[src/rtl/thirty_two_bit_full_adder_if.sv]
// rtl/thirty_two_bit_full_adder_if.sv - operand/result bundle for the 32-bit adder
//
// Purpose: groups the adder operands and registered results into one bus.
// Signals:
//   inA      [31:0]  addend A
//   inB      [31:0]  addend B
//   carryIn          carry into bit 0
//   sum      [31:0]  registered A + B + carryIn
//   carryOut         registered carry out of bit 31
// Modports:
//   master  drives operands, observes results
//   slave   the adder itself
interface thirty_two_bit_full_adder_if;
  logic [31:0] inA;
  logic [31:0] inB;
  logic        carryIn;
  logic [31:0] sum;
  logic        carryOut;

  modport master (output inA, output inB, output carryIn, input sum, input carryOut);
  modport slave  (input inA, input inB, input carryIn, output sum, output carryOut);
endinterface

[src/rtl/thirty_two_bit_full_adder.sv]
// rtl/thirty_two_bit_full_adder.sv - registered 32-bit ripple-carry adder
//
// Purpose: {carryOut, sum} <= inA + inB + carryIn, one cycle latency, one
// operand set per cycle. Built as a hierarchy of half-width stages:
// half adder -> 1-bit full adder -> 2/4/8/16/32-bit full adders.
// Ports:
//   clk    rising-edge clock
//   rst_n  synchronous active-low reset; clears sum and carryOut
//   bus    slave side of thirty_two_bit_full_adder_if (operands in, results out)

module halfAdder (
  input  logic a,
  input  logic b,
  output logic s,
  output logic c
);
  assign s = a ^ b;
  assign c = a & b;
endmodule

module fullAdder1 (
  input  logic a,
  input  logic b,
  input  logic cin,
  output logic s,
  output logic cout
);
  logic s1;
  logic c1;
  logic c2;

  halfAdder hA (.a(a),  .b(b),   .s(s1), .c(c1));
  halfAdder hB (.a(s1), .b(cin), .s(s),  .c(c2));

  // At most one of the two half adders can generate a carry.
  assign cout = c1 | c2;
endmodule

module fullAdder2 (
  input  logic [1:0] a,
  input  logic [1:0] b,
  input  logic       cin,
  output logic [1:0] s,
  output logic       cout
);
  logic midCarry;

  fullAdder1 lo (.a(a[0]), .b(b[0]), .cin(cin),      .s(s[0]), .cout(midCarry));
  fullAdder1 hi (.a(a[1]), .b(b[1]), .cin(midCarry), .s(s[1]), .cout(cout));
endmodule

module fullAdder4 (
  input  logic [3:0] a,
  input  logic [3:0] b,
  input  logic       cin,
  output logic [3:0] s,
  output logic       cout
);
  logic midCarry;

  fullAdder2 lo (.a(a[1:0]), .b(b[1:0]), .cin(cin),      .s(s[1:0]), .cout(midCarry));
  fullAdder2 hi (.a(a[3:2]), .b(b[3:2]), .cin(midCarry), .s(s[3:2]), .cout(cout));
endmodule

module fullAdder8 (
  input  logic [7:0] a,
  input  logic [7:0] b,
  input  logic       cin,
  output logic [7:0] s,
  output logic       cout
);
  logic midCarry;

  fullAdder4 lo (.a(a[3:0]), .b(b[3:0]), .cin(cin),      .s(s[3:0]), .cout(midCarry));
  fullAdder4 hi (.a(a[7:4]), .b(b[7:4]), .cin(midCarry), .s(s[7:4]), .cout(cout));
endmodule

module fullAdder16 (
  input  logic [15:0] a,
  input  logic [15:0] b,
  input  logic        cin,
  output logic [15:0] s,
  output logic        cout
);
  logic midCarry;

  fullAdder8 lo (.a(a[7:0]),  .b(b[7:0]),  .cin(cin),      .s(s[7:0]),  .cout(midCarry));
  fullAdder8 hi (.a(a[15:8]), .b(b[15:8]), .cin(midCarry), .s(s[15:8]), .cout(cout));
endmodule

module fullAdder32 (
  input  logic [31:0] a,
  input  logic [31:0] b,
  input  logic        cin,
  output logic [31:0] s,
  output logic        cout
);
  logic midCarry;

  fullAdder16 lo (.a(a[15:0]),  .b(b[15:0]),  .cin(cin),      .s(s[15:0]),  .cout(midCarry));
  fullAdder16 hi (.a(a[31:16]), .b(b[31:16]), .cin(midCarry), .s(s[31:16]), .cout(cout));
endmodule

module thirty_two_bit_full_adder (
  input  logic                          clk,
  input  logic                          rst_n,
  thirty_two_bit_full_adder_if.slave    bus
);
  logic [31:0] coreSum;
  logic        coreCarry;

  fullAdder32 core (
    .a    (bus.inA),
    .b    (bus.inB),
    .cin  (bus.carryIn),
    .s    (coreSum),
    .cout (coreCarry)
  );

  // Reset wins over capture so an in-flight result is dropped when rst_n drops.
  always_ff @(posedge clk) begin
    if (!rst_n) begin
      bus.sum      <= 32'h0000_0000;
      bus.carryOut <= 1'b0;
    end else begin
      bus.sum      <= coreSum;
      bus.carryOut <= coreCarry;
    end
  end
endmodule

[src/flat_wrapper.sv]
// flat-port wrapper written by rule: the top's interface ports become plain ports
module thirty_two_bit_full_adder_flat 
  (clk, rst_n, bus_inA, bus_inB, bus_carryIn, bus_sum, bus_carryOut);
  thirty_two_bit_full_adder_if bus_i ();
  input  logic clk;
  input  logic rst_n;
  input wire logic [$bits(bus_i.inA)-1:0] bus_inA;
  input wire logic [$bits(bus_i.inB)-1:0] bus_inB;
  input wire logic [$bits(bus_i.carryIn)-1:0] bus_carryIn;
  output wire logic [$bits(bus_i.sum)-1:0] bus_sum;
  output wire logic [$bits(bus_i.carryOut)-1:0] bus_carryOut;
  assign bus_i.inA = bus_inA;
  assign bus_i.inB = bus_inB;
  assign bus_i.carryIn = bus_carryIn;
  assign bus_sum = bus_i.sum;
  assign bus_carryOut = bus_i.carryOut;
  thirty_two_bit_full_adder u_core (.clk(clk), .rst_n(rst_n), .bus(bus_i));
endmodule
[config.mk]
export PLATFORM = ihp-sg13g2
export DESIGN_NAME = thirty_two_bit_full_adder_flat
export DESIGN_NICKNAME = d
export VERILOG_FILES = /design/src/rtl/thirty_two_bit_full_adder_if.sv /design/src/rtl/thirty_two_bit_full_adder.sv /design/src/flat_wrapper.sv
export SDC_FILE = /design/constraint.sdc
export NUM_CORES = 1
export LEC_CHECK = 0
export ABC_AREA = 0
export BUFFER_PORTS_ARGS = -buffer_cell sg13g2_buf_2
export CAP_MARGIN = 10
export CORE_MARGIN = 20
export CORE_UTILIZATION = 56
export CTS_CLUSTER_SIZE = 6
export DETAILED_ROUTE_END_ITERATION = 7
export GPL_ROUTABILITY_DRIVEN = 0
export GPL_TIMING_DRIVEN = 0
export HOLD_SLACK_MARGIN = 0.15
export PLACE_DENSITY_LB_ADDON = 0.05
export REMOVE_ABC_BUFFERS = 1
export SLEW_MARGIN = 5
export SYNTH_ARGS = -nofsm -noshare
export SYNTH_HDL_FRONTEND = slang
export SYNTH_SLANG_ARGS = --single-unit
[constraint.sdc]
create_clock -name clk -period 2.4 [get_ports clk]
set_input_delay 0.12 -clock clk [delete_from_list [all_inputs] [get_ports clk]]
set_output_delay 0.12 -clock clk [all_outputs]
set_load 0.03 [all_outputs]
[ihp-sg13g2_excerpts/config.mk]
# Some lines of ihp-sg13g2/config.mk
# The design's config.mk overrides what is set with ?=.
export DONT_USE_CELLS += \
sg13g2_lgcp_1 \
sg13g2_sighold \
sg13g2_slgcp_1 \
sg13g2_dfrbp_2
export MIN_ROUTING_LAYER    ?= Metal2
export MAX_ROUTING_LAYER    ?= Metal5
[ihp-sg13g2_excerpts/tech.lef]
# Some lines of ihp-sg13g2/lef/sg13g2_tech.lef
LAYER Metal2
  TYPE ROUTING ;
  DIRECTION VERTICAL ;
  PITCH 0.48 ;
  WIDTH 0.20 ;
END Metal2
LAYER Metal3
  TYPE ROUTING ;
  DIRECTION HORIZONTAL ;
  PITCH 0.42 ;
  WIDTH 0.20 ;
END Metal3
LAYER Metal4
  TYPE ROUTING ;
  DIRECTION VERTICAL ;
  PITCH 0.48 ;
  WIDTH 0.20 ;
END Metal4
LAYER Metal5
  TYPE ROUTING ;
  DIRECTION HORIZONTAL ;
  PITCH 0.42 ;
  WIDTH 0.20 ;
END Metal5
# Some lines of ihp-sg13g2/lef/sg13g2_stdcell.lef
SITE CoreSite
  CLASS CORE ;
  SIZE 0.48 BY 3.78 ;
END CoreSite
[ihp-sg13g2_excerpts/setRC.tcl]
# Some lines of ihp-sg13g2/setRC.tcl
# kohm/um and pF/um, for estimates until the routed wires are extracted.
set_layer_rc -layer Metal2 -resistance 2.53519E-03 -capacitance 1.69121E-04
set_layer_rc -layer Metal3 -resistance 1.54329E-03 -capacitance 1.82832E-04
set_layer_rc -layer Metal4 -resistance 6.31424E-04 -capacitance 1.66454E-04
set_layer_rc -layer Metal5 -resistance 6.84051E-04 -capacitance 8.57431E-05
set_wire_rc -signal -resistance 2.07259E-03 -capacitance 1.73072E-04
set_wire_rc -clock -resistance 2.48603E-03 -capacitance 1.44812E-04
[ihp-sg13g2_excerpts/cells.lib]
/* Parts of the Liberty data used for synthesis and timing (excerpt, values as in the source).
   Cells: for some kinds of gate, the type with the most instances after synthesis of the first run.
   It also covers part of the worst setup path after layout of the first run. Some of that path's
   arcs have their delay table, in full. The other tables are samples, cut to their first index
   points. Other cells, attributes and tables are omitted. */
/* ihp-sg13g2/lib/sg13g2_stdcell_typ_1p20V_25C.lib */
library (sg13g2_stdcell_typ_1p20V_25C) {
  delay_model : table_lookup;
  capacitive_load_unit (1,pf);
  leakage_power_unit : "1pW";
  time_unit : "1ns";
  voltage_unit : "1V";
  nom_temperature : 25;
  nom_voltage : 1.2;
  operating_conditions (sg13g2_stdcell_typ_1p20V_25C) {
    process : 1;
    temperature : 25;
    voltage : 1.2;
  }
  power_lut_template (POWER_7x7ds1) {
    variable_1 : input_transition_time;
    variable_2 : total_output_net_capacitance;
  }
  lu_table_template (TIMING_DELAY_7x7ds1) {
    variable_1 : input_net_transition;
    variable_2 : total_output_net_capacitance;
  }
  cell (sg13g2_nand2_1) {
    area : 7.2576;
    cell_leakage_power : 81.2456;
    pin (Y) {
      direction : "output";
      function : "!(A*B)";
    }
    pin (A) {
      direction : "input";
      capacitance : 0.00288593;
    }
    pin (B) {
      direction : "input";
      capacitance : 0.00297812;
    }
  }
  cell (sg13g2_nand3_1) {
    area : 9.072;
    pin (Y) {
      direction : "output";
      function : "!(A*B*C)";
      timing () {
        related_pin : "C";
        timing_sense : negative_unate;
        timing_type : combinational;
        cell_fall (TIMING_DELAY_7x7ds1) {
          index_1 ("0.0186, 0.0966, 0.174, 0.3294, 0.6408, 1.263, 2.5074");
          index_2 ("0.001, 0.0234, 0.039, 0.0648, 0.108, 0.18, 0.3");
          values ( \
            "0.0571511, 0.192513, 0.285443, 0.439264, 0.696317, 1.12471, 1.839", \
            "0.0828929, 0.223763, 0.317191, 0.471129, 0.728545, 1.15743, 1.87152", \
            "0.099889, 0.250183, 0.344842, 0.499122, 0.756678, 1.18554, 1.8998", \
            "0.123249, 0.295429, 0.395541, 0.55316, 0.811579, 1.24064, 1.95658", \
            "0.153729, 0.37037, 0.482429, 0.65214, 0.919915, 1.35218, 2.06685", \
            "0.191117, 0.4857, 0.621321, 0.817591, 1.11162, 1.56554, 2.29138", \
            "0.248953, 0.650458, 0.832689, 1.07665, 1.42319, 1.93123, 2.70611" \
          );
        }
      }
    }
    pin (A) {
      direction : "input";
      capacitance : 0.00287977;
    }
    pin (B) {
      direction : "input";
      capacitance : 0.00300949;
    }
    pin (C) {
      direction : "input";
      capacitance : 0.00297917;
    }
  }
  cell (sg13g2_nor2_1) {
    area : 7.2576;
    cell_leakage_power : 82.9235;
    pin (Y) {
      direction : "output";
      function : "!(A+B)";
    }
    pin (A) {
      direction : "input";
      capacitance : 0.00304068;
    }
    pin (B) {
      direction : "input";
      capacitance : 0.00291906;
    }
  }
  cell (sg13g2_o21ai_1) {
    area : 9.072;
    pin (Y) {
      direction : "output";
      function : "!((A1+A2)*B1)";
      timing () {
        related_pin : "A2";
        timing_sense : negative_unate;
        timing_type : combinational;
        cell_rise (TIMING_DELAY_7x7ds1) {
          index_1 ("0.0186, 0.0966, 0.174, 0.3294, 0.6408, 1.263, 2.5074");
          index_2 ("0.001, 0.0234, 0.039, 0.0648, 0.108, 0.18, 0.3");
          values ( \
            "0.0584838, 0.216364, 0.323736, 0.501108, 0.797254, 1.29094, 2.11355", \
            "0.0878974, 0.251992, 0.359716, 0.537206, 0.834034, 1.32767, 2.1505", \
            "0.108542, 0.286795, 0.394957, 0.572486, 0.869307, 1.3633, 2.186", \
            "0.138326, 0.351492, 0.466028, 0.646014, 0.942668, 1.43697, 2.25916", \
            "0.182284, 0.454787, 0.590403, 0.787454, 1.09313, 1.58775, 2.4096", \
            "0.246029, 0.602823, 0.773941, 1.01491, 1.36082, 1.8818, 2.7062", \
            "0.341258, 0.812032, 1.03885, 1.34698, 1.78162, 2.39048, 3.28783" \
          );
        }
      }
    }
    pin (A1) {
      direction : "input";
      capacitance : 0.00337155;
    }
    pin (A2) {
      direction : "input";
      capacitance : 0.0033406;
    }
    pin (B1) {
      direction : "input";
      capacitance : 0.00320963;
    }
  }
  cell (sg13g2_or3_1) {
    area : 12.7008;
    pin (X) {
      direction : "output";
      function : "(A+B+C)";
      timing () {
        related_pin : "B";
        timing_sense : positive_unate;
        timing_type : combinational;
        cell_rise (TIMING_DELAY_7x7ds1) {
          index_1 ("0.0186, 0.0966, 0.174, 0.3294, 0.6408, 1.263, 2.5074");
          index_2 ("0.001, 0.0234, 0.039, 0.0648, 0.108, 0.18, 0.3");
          values ( \
            "0.0619402, 0.128653, 0.172164, 0.243598, 0.363272, 0.562185, 0.893444", \
            "0.100845, 0.168181, 0.211721, 0.283231, 0.402853, 0.602032, 0.933461", \
            "0.126526, 0.195142, 0.23864, 0.310164, 0.429851, 0.628781, 0.960133", \
            "0.163857, 0.234807, 0.278529, 0.349822, 0.469597, 0.668609, 0.99984", \
            "0.215214, 0.293916, 0.336869, 0.407926, 0.527219, 0.72569, 1.05838", \
            "0.282335, 0.375686, 0.420568, 0.491051, 0.610327, 0.807465, 1.13818", \
            "0.368748, 0.485311, 0.533065, 0.603755, 0.722969, 0.921257, 1.25198" \
          );
        }
      }
    }
    pin (A) {
      direction : "input";
      capacitance : 0.00259423;
    }
    pin (B) {
      direction : "input";
      capacitance : 0.00252763;
    }
    pin (C) {
      direction : "input";
      capacitance : 0.00240308;
    }
  }
  cell (sg13g2_xnor2_1) {
    area : 14.5152;
    cell_leakage_power : 194.767;
    pin (Y) {
      direction : "output";
      function : "!(A^B)";
      internal_power () {
        related_pin : "B";
        rise_power (POWER_7x7ds1) {
          index_1 ("0.0186, 0.0966");
          index_2 ("0.001, 0.0234, 0.039");
          values ( \
            "0.00795466, 0.0079216, 0.00774113", \
            "0.00761747, 0.00777512, 0.00773681" \
          );
        }
      }
    }
    pin (A) {
      direction : "input";
      capacitance : 0.00562179;
    }
    pin (B) {
      direction : "input";
      capacitance : 0.00508831;
    }
  }
}
Yosys cells after proc, flatten, opt, wreduce, memory -nomap -nowiden. Cells that the tools add are included. Widths: inputs -> output; s select.

Output and inout bits: 33. Logic and storage cells: 162. Register bits: 33.

Bitwise logic cells: 160.

Operator list (number): $and 1x1->1 (64); $xor 1x1->1 (64); $or 1x1->1 (32).

Longest topological paths before layout. Gate-level depths: netlist of the first run.

Word-level depth: 65. Mapped depth: 12. Gate-level depth less buffers: 11.

Cells and area by module. A second synthesis of the first run with hierarchy kept.

Cell total of the unflattened synthesis: 230. Area, all modules: 3793.9 um^2.

Modules (own cells, without submodules): thirty_two_bit_full_adder (instances 1, sequential area each 1616.6 um^2, area an instance 1994.0 um^2, cells each 70); halfAdder (instances 64, sequential area each 0.0 um^2, area an instance 23.6 um^2, cells each 2); fullAdder1 (instances 32, sequential area each 0.0 um^2, area an instance 9.1 um^2, cells each 1).

Worst setup path before layout of the first run. No wires, ideal clock.

Path type: input to register. Start point: input port bus_inB[4]. End point: register u_core.bus.sum[30] (netlist name). Arrival: 1.526 ns. Cell stages on the path: 12. Setup slack: 0.753 ns. Path through: nand2_1 and4_1 a221oi_1 buf_4 a221oi_1 nand3_1 a21oi_2 a221oi_1 nor2_2 o21ai_1 o21ai_1 mux2_1.

Cells in the longest elaborated chain, start to end: 54.

RTL lines: start: declaration (line flat_wrapper.sv:8) `input wire logic [$bits(bus_i.inB)-1:0] bus_inB;`; $xor 1x1->1 (line thirty_two_bit_full_adder.sv:17) `assign s = a ^ b;`; $and 1x1->1 (line thirty_two_bit_full_adder.sv:18) `assign c = a & b;`; $or 1x1->1 * (line thirty_two_bit_full_adder.sv:36) `assign cout = c1 | c2;`; $and 1x1->1 * (line thirty_two_bit_full_adder.sv:18); $or 1x1->1 * (line thirty_two_bit_full_adder.sv:36); $and 1x1->1 * (line thirty_two_bit_full_adder.sv:18); $or 1x1->1 * (line thirty_two_bit_full_adder.sv:36); $and 1x1->1 * (line thirty_two_bit_full_adder.sv:18); (+38 left out); $or 1x1->1 * (line thirty_two_bit_full_adder.sv:36); $and 1x1->1 * (line thirty_two_bit_full_adder.sv:18); $or 1x1->1 * (line thirty_two_bit_full_adder.sv:36); $and 1x1->1 * (line thirty_two_bit_full_adder.sv:18); $or 1x1->1 * (line thirty_two_bit_full_adder.sv:36); $and 1x1->1 * (line thirty_two_bit_full_adder.sv:18); $or 1x1->1 * (line thirty_two_bit_full_adder.sv:36); $xor 1x1->1 * (line thirty_two_bit_full_adder.sv:17).

Every way passes the cells marked *; elsewhere a longest branch is shown, timed or not. A chain may end at the register's enable or synchronous reset.

Worst setup path after layout of the first run.
Start point: input port bus_carryIn. End point: register u_core.bus.sum[30] (netlist name).

Cells in the longest elaborated chain, start to end: 61.

RTL lines: start: declaration (line flat_wrapper.sv:9) `input wire logic [$bits(bus_i.carryIn)-1:0] bus_carryIn;`; $and 1x1->1 (line thirty_two_bit_full_adder.sv:18); $or 1x1->1 (line thirty_two_bit_full_adder.sv:36); $and 1x1->1 (line thirty_two_bit_full_adder.sv:18); $or 1x1->1 (line thirty_two_bit_full_adder.sv:36); $and 1x1->1 (line thirty_two_bit_full_adder.sv:18); $or 1x1->1 (line thirty_two_bit_full_adder.sv:36); $and 1x1->1 (line thirty_two_bit_full_adder.sv:18); $or 1x1->1 (line thirty_two_bit_full_adder.sv:36); (+45 left out); $or 1x1->1 (line thirty_two_bit_full_adder.sv:36); $and 1x1->1 (line thirty_two_bit_full_adder.sv:18); $or 1x1->1 (line thirty_two_bit_full_adder.sv:36); $and 1x1->1 (line thirty_two_bit_full_adder.sv:18); $or 1x1->1 (line thirty_two_bit_full_adder.sv:36); $and 1x1->1 (line thirty_two_bit_full_adder.sv:18); $or 1x1->1 (line thirty_two_bit_full_adder.sv:36); $xor 1x1->1 (line thirty_two_bit_full_adder.sv:17).

Every way passes these cells.

Use of the excerpt's cells after synthesis of the first run.
Cells by type: nor2_1 (number 53, total area 384.7 um^2); nand2_1 (number 37, total area 268.5 um^2); xnor2_1 (number 34, total area 493.5 um^2); o21ai_1 (number 30, total area 272.2 um^2); nand3_1 (number 6, total area 54.4 um^2); or3_1 (number 2, total area 25.4 um^2); other types (23) (number 168, total area 3022.7 um^2); total (number 330, total area 4521.4 um^2).

Cell delays on the worst setup path of the routed design of the first run. Loads are pin plus wire capacitance. Wire resistance can move a delay away from a plain table lookup.

Path type: input to register. Arrival at the input port: 0.1200 ns.

Arc by arc: dlygate4sd3_1 (arc A->X, edges fall->fall, wire delay to the input 0.0000 ns, input transition 0.0000 ns, output load 0.0034 pF, arc delay 0.3570 ns, output arrival 0.4770 ns); buf_2 (arc A->X, edges fall->fall, wire delay to the input 0.0000 ns, input transition 0.0380 ns, output load 0.0120 pF, arc delay 0.0850 ns, output arrival 0.5620 ns); a21oi_2 (arc B1->Y, edges fall->rise, wire delay to the input 0.0001 ns, input transition 0.0312 ns, output load 0.0085 pF, arc delay 0.0671 ns, output arrival 0.6292 ns); or3_1 (arc B->X, edges rise->rise, wire delay to the input 0.0001 ns, input transition 0.0611 ns, output load 0.0108 pF, arc delay 0.1123 ns, output arrival 0.7415 ns); a221oi_1 (arc A2->Y, edges rise->fall, wire delay to the input 0.0001 ns, input transition 0.0544 ns, output load 0.0046 pF, arc delay 0.0870 ns, output arrival 0.8286 ns); buf_2 (arc A->X, edges fall->fall, wire delay to the input 0.0000 ns, input transition 0.0762 ns, output load 0.0296 pF, arc delay 0.1263 ns, output arrival 0.9550 ns); a221oi_1 (arc A1->Y, edges fall->rise, wire delay to the input 0.0009 ns, input transition 0.0582 ns, output load 0.0139 pF, arc delay 0.2370 ns, output arrival 1.1928 ns); nand3_1 (arc C->Y, edges rise->fall, wire delay to the input 0.0001 ns, input transition 0.2317 ns, output load 0.0151 pF, arc delay 0.2080 ns, output arrival 1.4009 ns); a21oi_2 (arc A1->Y, edges fall->rise, wire delay to the input 0.0002 ns, input transition 0.1703 ns, output load 0.0155 pF, arc delay 0.1291 ns, output arrival 1.5302 ns); a221oi_1 (arc A2->Y, edges rise->fall, wire delay to the input 0.0003 ns, input transition 0.0954 ns, output load 0.0092 pF, arc delay 0.1260 ns, output arrival 1.6564 ns); nor2_2 (arc A->Y, edges fall->rise, wire delay to the input 0.0001 ns, input transition 0.1016 ns, output load 0.0156 pF, arc delay 0.1121 ns, output arrival 1.7686 ns); o21ai_1 (arc A1->Y, edges rise->fall, wire delay to the input 0.0002 ns, input transition 0.0850 ns, output load 0.0118 pF, arc delay 0.1185 ns, output arrival 1.8874 ns); o21ai_1 (arc A2->Y, edges fall->rise, wire delay to the input 0.0001 ns, input transition 0.0895 ns, output load 0.0065 pF, arc delay 0.1253 ns, output arrival 2.0128 ns); mux2_1 (arc S->X, edges rise->fall, wire delay to the input 0.0001 ns, input transition 0.1050 ns, output load 0.0028 pF, arc delay 0.1796 ns, output arrival 2.1924 ns).

Arrival: 2.1925 ns. Data required time: 2.5096 ns. Setup slack: 0.3171 ns.

==> metrics.cfg, run 1 <==
[status]
outcome = finished, final reports clean

[final_layout]
fillers = 378
n_antenna_cell = 0
seqCellArea_mm2 = 0.00162
multiInputGateArea_mm2 = 0.00279
fin_nets = 548
area_growth_pct = 31.1
drive_gt1_share_pct = 23.5
instances_no_fill = 486

[critical_path]
path_class = primary input to flop
crit_required_ps = 2510
crit_fanout = 7
startpoint_type = primary input
worstPathArrival_ps = 2190
crit_path_end_kind = flop

[synthesis]
yosys.cell_count.top_type = nor2_1
ys.flop_type = dfrbpq_1
ys_top_cells_by_area = dfrbpq_1 (36%), xnor2_1 (11%), nor2_1 (8.5%), xor2_1 (6.7%), o21ai_1 (6.0%)
ys_ff_latch = 33
synth_top_area_cell = dfrbpq_1
yosysTopAreaCellShare_pct = 35.8
synthTopCellsByCount = nor2_1 (53), nand2_1 (37), xnor2_1 (34)
syn_inst = 330
avgSynthCellArea_um2 = 13.7
yosysWarnings = 1
yosysSeqAreaShare_pct = 35.8
synth_cell_types = 29
syn_area_mm2 = 0.00452

[route]
route.detailed.drc = 0
drt-metal2-wl_mm = 5.96
metal3_length_mm = 3.77
top_layer_used = Metal4
firstDrtPassIters = 4
wl_per_cell_um = 20.6
metal4_length_um = 287
wl_mm = 10.0
drt_iter0_drc = 121
ant_nets = 0
vias_per_cell = 5.10
vias = 2477

[timing]
layout_worst_path_cycle_share_pct = 86.8
tightest_slew_ps = 232
slew_headroom_pct = 90.8
setup_ws_ps = 317
slew_violations = 0
finalSetupViolCount = 0
setup_tns_ps = 0
hold_violations = 0
layout_min_cycle_time_ps = 2080
drv_fanout = 0
rsz0062_at_grt = false
fmax_mhz = 480

[die]
ios = 100
die_h_um = 130
die_area_mm2 = 0.0169
die_w_um = 130
well_tap_count = 0
row_count = 23
start_util_pct = 58.3
core_mm2 = 0.00776

[clock_tree]
clockRootBuffer = buf_4
cts_tree = done
h-tree-depth = 3
cts_made_buffers = 9
clock-sinks = 33
clk_pin_slew_worst_paths_ps = 40
clock_path_buffers = 2

[power]
p_per_area_mw_per_mm2 = 262
worst_ir_drop_vdd_uv = 6060
leakage_nw = 148

[global_route]
grt_pass1_vias = 2488
grt_max_degree = 9
overflow = 0
antenna_found_initial = 0
grt_pass1_wl_mm = 15.7
grt_usage_pct = 8.25

[min_path]
hold_class = primary input to flop

[placed_design]
port-buffer-count = 99
pre_cts_ws_ps = 132
placed_cells = 461
dp_hpwl_mm = 8.30

[flow_run]
max_cap_violations = 0

[worst paths after layout]
| check | startpoint | endpoint | slack, ps | depth (start not counted) |
|---|---|---|---|---|
| max | bus_carryIn | u_core.bus.sum[30] | 320 | 14 |
| min | bus_inB[25] | u_core.bus.sum[25] | 170 | 4 |
[worst max-delay path, stage by stage]
cell and delay (ps):
dlygate4sd3_1 360, buf_2 80, a21oi_2 70, or3_1 110
a221oi_1 90, buf_2 130, a221oi_1 240, nand3_1 210
a21oi_2 130, a221oi_1 130, nor2_2 110, o21ai_1 120
o21ai_1 130, mux2_1 180
[power by group]
part / switching (W) / internal (W) / total [W]
Combinational: 0.000243 / 0.000179 / 0.000422
Sequential: 0.0000101 / 0.000832 / 0.000842
Clock: 0.000144 / 0.000146 / 0.000291
[cells by family after synthesis]
| group | after synthesis | share of synthesized area, % |
|---|---|---|
| AO/OA/AOI/OAI | 72 | 16.2 |
| AND/OR/NAND/NOR | 151 | 27.4 |
| multiplexers | 1 | 0.401 |
| other | 1 | 0.161 |
| XOR/XNOR | 55 | 17.7 |
| buffers and inverters | 17 | 2.37 |
| flip-flops | 33 | 35.8 |
[placed cells by master (no fill, tap or decap)]
cell,count
xor2_1,21
nor3_1,8
xnor2_1,34
or3_1,2
or4_1,1
nand2_1,37
dfrbpq_1,33
and3_1,1
a22oi_1,3
o21ai_1,30
buf_4,9
tiehi,33
and2_1,14
nand2_2,2
and4_1,1
nand3b_1,2
buf_1,7
a21oi_1,23
a21o_1,7
nor2b_1,6
nand3_1,6
mux2_1,1
buf_2,100
or2_1,14
nor2_1,53
a221oi_1,7
nand2b_1,3
inv_1,20
dlygate4sd3_1,5
a21oi_2,2
nor2_2,1
[registers in the layout, indices dropped and copies added (netlist names)]
| register | flops |
|---|---|
| u_core.bus.sum | 32 |
| u_core.bus.carryOut | 1 |
[layer usage]
metal	vias up	global-route usage, %
Metal1	1398	-
Metal2	1026	23.9
Metal3	53	10.9
Metal4	0	0
Metal5	-	0
[per-stage QoR]
step	util, %	total power (W)	hold slack [ps]	instance area (um2)
2_1_floorplan	-	0.00111	207	4720
3_3_place_gp	72.3	0.00125	309	5620
3_5_place_dp	72.7	0.00126	310	5640
4_1_cts	75.7	0.00156	150	5880
5_1_grt	76.3	0.00164	158	5930
6_report	76.3	0.00155	166	5930
[what timing repair did]
item                                    4_1_cts  5_1_grt
endpoints found under the hold margin         5        1
hold buffers                                  4        1
endpoints found under the setup margin        0        5
gates resized for setup                       0        0
setup buffers                                 0        4
[layout make-up]
type / count / area share [%]
multi-input cells: 279 / 47.1
flip-flops and latches: 33 / 27.3
repair buffers: 112 / 17.5
tie cells: 33 / 4.04
clock buffers: 9 / 2.20
inverters: 13 / 1.19
clock inverters: 7 / 0.643
Note: power is estimated with default switching activity, not from simulation.
==> run 2, diff against run 1 <==
--- a/config.mk
+++ b/config.mk
@@ -5,11 +5,11 @@
 export SDC_FILE = /design/constraint.sdc
 export NUM_CORES = 1
 export LEC_CHECK = 0
-export ABC_AREA = 0
+export ABC_AREA = 1
 export BUFFER_PORTS_ARGS = -buffer_cell sg13g2_buf_2
 export CAP_MARGIN = 10
 export CORE_MARGIN = 20
-export CORE_UTILIZATION = 56
+export CORE_UTILIZATION = 53
 export CTS_CLUSTER_SIZE = 6
 export DETAILED_ROUTE_END_ITERATION = 7
 export GPL_ROUTABILITY_DRIVEN = 0
==> metrics.cfg, run 2 <==
[synthesis]
ys.flop_type = dfrbpq_1
yosys.cell_count.top_type = nand2_2
synth-compound-area-share_pct = 8.59
ys_ff_latch = 33
syn_area_mm2 = 0.00365
syn_inst = 233
avgSynthCellArea_um2 = 15.7
synthTopCellsByCount = nand2_2 (62), dfrbpq_1 (33), nand2_1 (32), o21ai_1 (32), xor2_1 (31)
yosysWarnings = 1
synth_xor_area_share_pct = 12.3
synth_top_area_cell = dfrbpq_1
synthSimpleGateAreaFrac_pct = 33.3
synth_comb_area_leader = simple AND/OR/NAND/NOR gates
yosysTopAreaCellShare_pct = 44.3
muxShareOfSynthArea_pct = 0
ys_top_cells_by_area = dfrbpq_1 (44%), nand2_2 (18%), xor2_1 (12%), o21ai_1 (7.9%), nor2b_1 (7.5%)
yosysSeqAreaShare_pct = 44.3
synth_cell_types = 16

[timing]
tightest_slew_ps = 187
slew_headroom_pct = 92.5
rsz0062_at_grt = true
layout_min_cycle_time_ps = 3610
hold_violations = 0
slew_violations = 0
holdWs_ps = 195
layout_worst_path_cycle_share_pct = 150
finalSetupViolCount = 13
drv_fanout = 0
fmax_mhz = 277
setup_ws_ps = -1210

[final_layout]
largest-register = u_core.bus.sum
fin_nets = 514
fillers = 243
layout_commonest_cell = buf_2
top_regs = u_core.bus.sum: 32 flops, u_core.bus.carryOut: 1 flops
area_growth_pct = 53.1
n_antenna_cell = 0
final_cell_area_mm2 = 0.00559
largest_register_ffs = 32
drive_gt1_share_pct = 38.7
layout_common_cells = buf_2 (96), buf_1 (73), nand2_2 (62)
final_util_pct = 85.3

[placed_design]
place_area_mm2 = 0.00479
port-buffer-count = 99
dp_hpwl_mm = 6.51

[clock_tree]
cts_made_buffers = 9
clockRootBuffer = buf_4
clk_pin_slew_worst_paths_ps = 50
h-tree-depth = 3
cts_tree = done
clock_path_buffers = 2
clock-sinks = 33

[die]
core_mm2 = 0.00655
well_tap_count = 0
ios = 100
die_area_mm2 = 0.0151
die_w_um = 123
start_util_pct = 55.7
row_count = 21
die_h_um = 123

[power]
p_per_area_mw_per_mm2 = 270
finalPower_w = 0.00151
leakage_nw = 109
worst_ir_drop_vdd_uv = 3660

[route]
ant_nets = 0
drt_iter0_drc = 173
firstDrtPassIters = 4
metal3_length_mm = 3.47
wl_mm = 9.80
metal4_length_um = 646
vias_per_cell = 4.71
wl_per_cell_um = 21.7
route.detailed.drc = 0
vias = 2128
top_layer_used = Metal4
drt-metal2-wl_mm = 5.68

[critical_path]
path_class = primary input to flop
crit_buf_inv = 39
startpoint_type = primary input
crit_required_ps = 2500
crit_family = buffers and inverters
worstPathArrival_ps = 3710
crit_path_top_delay_cell = nor2b_2
crit_fanout = 2
cpPeakStageDelay_ps = 110
worst_path_most_repeated_cell = buf_1
crit_path_end_kind = flop

[status]
violations = negative setup slack
outcome = finished with violations

[min_path]
hold_class = primary input to flop

[flow_run]
max_cap_violations = 0

[global_route]
grt_usage_pct = 7.34
grt_max_degree = 9
grt_pass1_vias = 1806
overflow = 0
grt_pass1_wl_mm = 12.0
antenna_found_initial = 0

## run 2: cell types whose count changed in the layout (fill, tap and decap cells not counted), sizes merged, moves of 11 or more
cell / before / now
buf: 116 / 181
or2: 14 / 0
inv: 20 / 9
and2: 14 / 0
nor2b: 6 / 30
xnor2: 34 / 0
a21oi: 25 / 2
nor2: 54 / 3
nand2: 39 / 94
## run 2: kinds of logic after synthesis
logic type	after synthesis
compound gates	34
xor+xnor	31
buf+inv	6
flops	33
other cells	1
simple gates	128
## run 2: worst paths after layout
check | start | to | slack [ps] | cells after the start
setup / recovery | bus_inA[0] | u_core.bus.sum[6] | -1210 | 53
hold / removal | bus_inA[0] | u_core.bus.sum[0] | 190 | 4
## run 2: metrics by stage
stage | std cells | setup TNS (ps) | worst slack, ps
final | 452 | -7840 | -1210
after global routing | 452 | -11790 | -1450
after CTS | 391 | -5790 | -925
after detailed placement | 365 | -8830 | -1190
after global placement | 360 | -7210 | -1040
after floorplan | 261 | -4380 | -751
## run 2: area by class of cell
cell class                 instances  area (um2)  share of cell area, %
clock inverter                     7        38.1                  0.682
timing repair buffer             175        1560                   28.0
multi-input combinational        193        1980                   35.5
inverter                           2        16.3                  0.292
sequential                        33        1620                   28.9
clock buffer                       9         131                   2.34
tie                               33         240                   4.28
## run 2: layer usage
| metal | track usage (%) | vias up |
|---|---|---|
| Metal5 | 0 | - |
| Metal1 | - | 1164 |
| Metal4 | 0 | 0 |
| Metal3 | 9.99 | 65 |
| Metal2 | 20.8 | 899 |
## run 2: power by group
group | switching, W | internal, W
Sequential | 0.00000986 | 0.000811
Combinational | 0.000218 | 0.000176
Clock | 0.000150 | 0.000146
Total | 0.000377 | 0.00113
## run 2: repair_timing
item | 4_1_cts | 5_1_grt
endpoints found under the hold margin | 2 | 0
pin swaps | 2 | 3
setup endpoints to repair | 11 | 14
gates cloned | 0 | 0
setup buffers | 7 | 61
hold buffers | 3 | 0
resized for setup | 4 | 2
==> run 3, diff against run 2 <==
--- a/config.mk
+++ b/config.mk
@@ -17,6 +17,7 @@
 export HOLD_SLACK_MARGIN = 0.15
 export PLACE_DENSITY_LB_ADDON = 0.05
 export REMOVE_ABC_BUFFERS = 1
+export SETUP_SLACK_MARGIN = 0.05
 export SLEW_MARGIN = 5
 export SYNTH_ARGS = -nofsm -noshare
 export SYNTH_HDL_FRONTEND = slang
==> metrics.cfg, run 3 (same netlist as run 2, synthesis figures left out) <==
[global_route]
grt_pass1_wl_mm = 12.0
overflow = 0
grt_usage_pct = 7.34
grt_pass1_vias = 1806
grt_max_degree = 9
antenna_found_initial = 0

[power]
switchingPower_w = 0.000377
worst_ir_drop_vdd_uv = 3660
p_comb_share_pct = 26.1
power_frac_seq_pct = 54.4
leakage_nw = 109
switching_share_pct = 25.0
p_per_area_mw_per_mm2 = 270
p_clk_share_pct = 19.6
p_int_w = 0.00113

[final_layout]
instances_no_fill = 452
top_regs = u_core.bus.sum: 32 flops, u_core.bus.carryOut: 1 flops
layout_commonest_cell = buf_2
drive_gt1_share_pct = 38.7
fin_nets = 514
largest-register = u_core.bus.sum
largest_register_ffs = 32
area_growth_pct = 53.1
final_cell_area_mm2 = 0.00559
layout_common_cells = buf_2 (96), buf_1 (73), nand2_2 (62)
n_antenna_cell = 0

[critical_path]
worstPathArrival_ps = 3710
worst_path_most_repeated_cell = buf_1
crit_path_top_delay_cell = nor2b_2
path_class = primary input to flop
crit_path_end_kind = flop
crit_required_ps = 2500
startpoint_type = primary input
crit_fanout = 2
cpPeakStageDelay_ps = 110

[die]
ios = 100
die_h_um = 123
die_w_um = 123
core_mm2 = 0.00655
well_tap_count = 0
die_area_mm2 = 0.0151
row_count = 21
start_util_pct = 55.7

[status]
violations = negative setup slack
outcome = finished with violations

[timing]
hold_violations = 0
finalSetupViolCount = 13
layout_min_cycle_time_ps = 3610
setup_ws_ps = -1210
rsz0062_at_grt = true
fmax_mhz = 277
holdWs_ps = 195
slew_headroom_pct = 92.5
slew_violations = 0
drv_fanout = 0
tightest_slew_ps = 187
layout_worst_path_cycle_share_pct = 150

[clock_tree]
clk_pin_slew_worst_paths_ps = 50
cts_made_buffers = 9
clockRootBuffer = buf_4
clock_path_buffers = 2
clock-sinks = 33
cts_tree = done
h-tree-depth = 3

[route]
vias_per_cell = 4.71
route.detailed.drc = 0
wl_mm = 9.80
drt_iter0_drc = 173
wl_per_cell_um = 21.7
vias = 2128
firstDrtPassIters = 4
ant_nets = 0

[placed_design]
port-buffer-count = 99
place_area_mm2 = 0.00479
dp_hpwl_mm = 6.51
placed_cells = 365

[min_path]
hp-start = bus_inA[0]
min_to = u_core.bus.sum[0]
hold_class = primary input to flop
hold_depth = 4

[flow_run]
max_cap_violations = 0

-- run 3: cell counts in the layout (fill, tap and decap cells not counted) --
No cell type changed its count.
-- run 3: layer usage --
| metal | part of all wire, % | wire length, um | global-route usage [%] |
|---|---|---|---|
| Metal4 | 6.6 | 646 | 0 |
| Metal2 | 58 | 5680 | 20.8 |
| Metal3 | 35 | 3470 | 9.99 |
| Metal5 | 0 | 0 | 0 |
-- run 3: per-stage QoR --
step | power [W] | TNS, ps | worst slack (ps) | utilization [%]
after floorplan | 0.00103 | -4380 | -751 | -
after global placement | 0.00114 | -7210 | -1040 | 72.5
after detailed placement | 0.00115 | -8830 | -1190 | 73.1
after CTS | 0.00145 | -5790 | -925 | 78.2
after global routing | 0.00157 | -11790 | -1450 | 85.3
final | 0.00151 | -7840 | -1210 | 85.3
-- run 3: timing repair --
action                                 in CTS  in global routing
endpoints found under the hold margin       2                  0
setup buffers                               7                 61
pin swaps                                   2                  3
hold buffers                                3                  0
setup endpoints to repair                  12                 14
resized for setup                           4                  2
-- run 3: layout make-up --
type                    count  area (um2)
clock buffers               9         131
clock inverters             7        38.1
fillers                   243         963
inverters                   2        16.3
multi-input cells         193        1980
flip-flops and latches     33        1620
tie cells                  33         240
repair buffers            175        1560
-- run 3: critical path, delay by kind of cell --
kind	cells	cell delay, ps
AOI/OAI and AO/OA	1	100
buffers and inverters	39	2760
and+or+nand+nor	13	730
-- run 3: worst max-delay path by stage --
stage | from | to | cells past startpoint
2_1_floorplan | bus_carryIn | u_core.bus.sum[31] | 65
3_3_place_gp | bus_inA[0] | u_core.bus.sum[31] | 66
3_5_place_dp | bus_inA[0] | u_core.bus.sum[31] | 66
4_1_cts | bus_inB[0] | u_core.bus.sum[31] | 66
5_1_grt | bus_inA[0] | u_core.bus.sum[6] | 53
6_report | bus_inA[0] | u_core.bus.sum[6] | 53
-- run 3: power by group through the flow --
stage               Combinational (W)  Clock, W  Sequential [W]
finish                       0.000394  0.000296        0.000821
global placement             0.000312         0        0.000826
global route                 0.000425  0.000322        0.000823
floorplan                    0.000148         0        0.000883
detailed placement           0.000324         0        0.000828
CTS                          0.000337  0.000291        0.000820
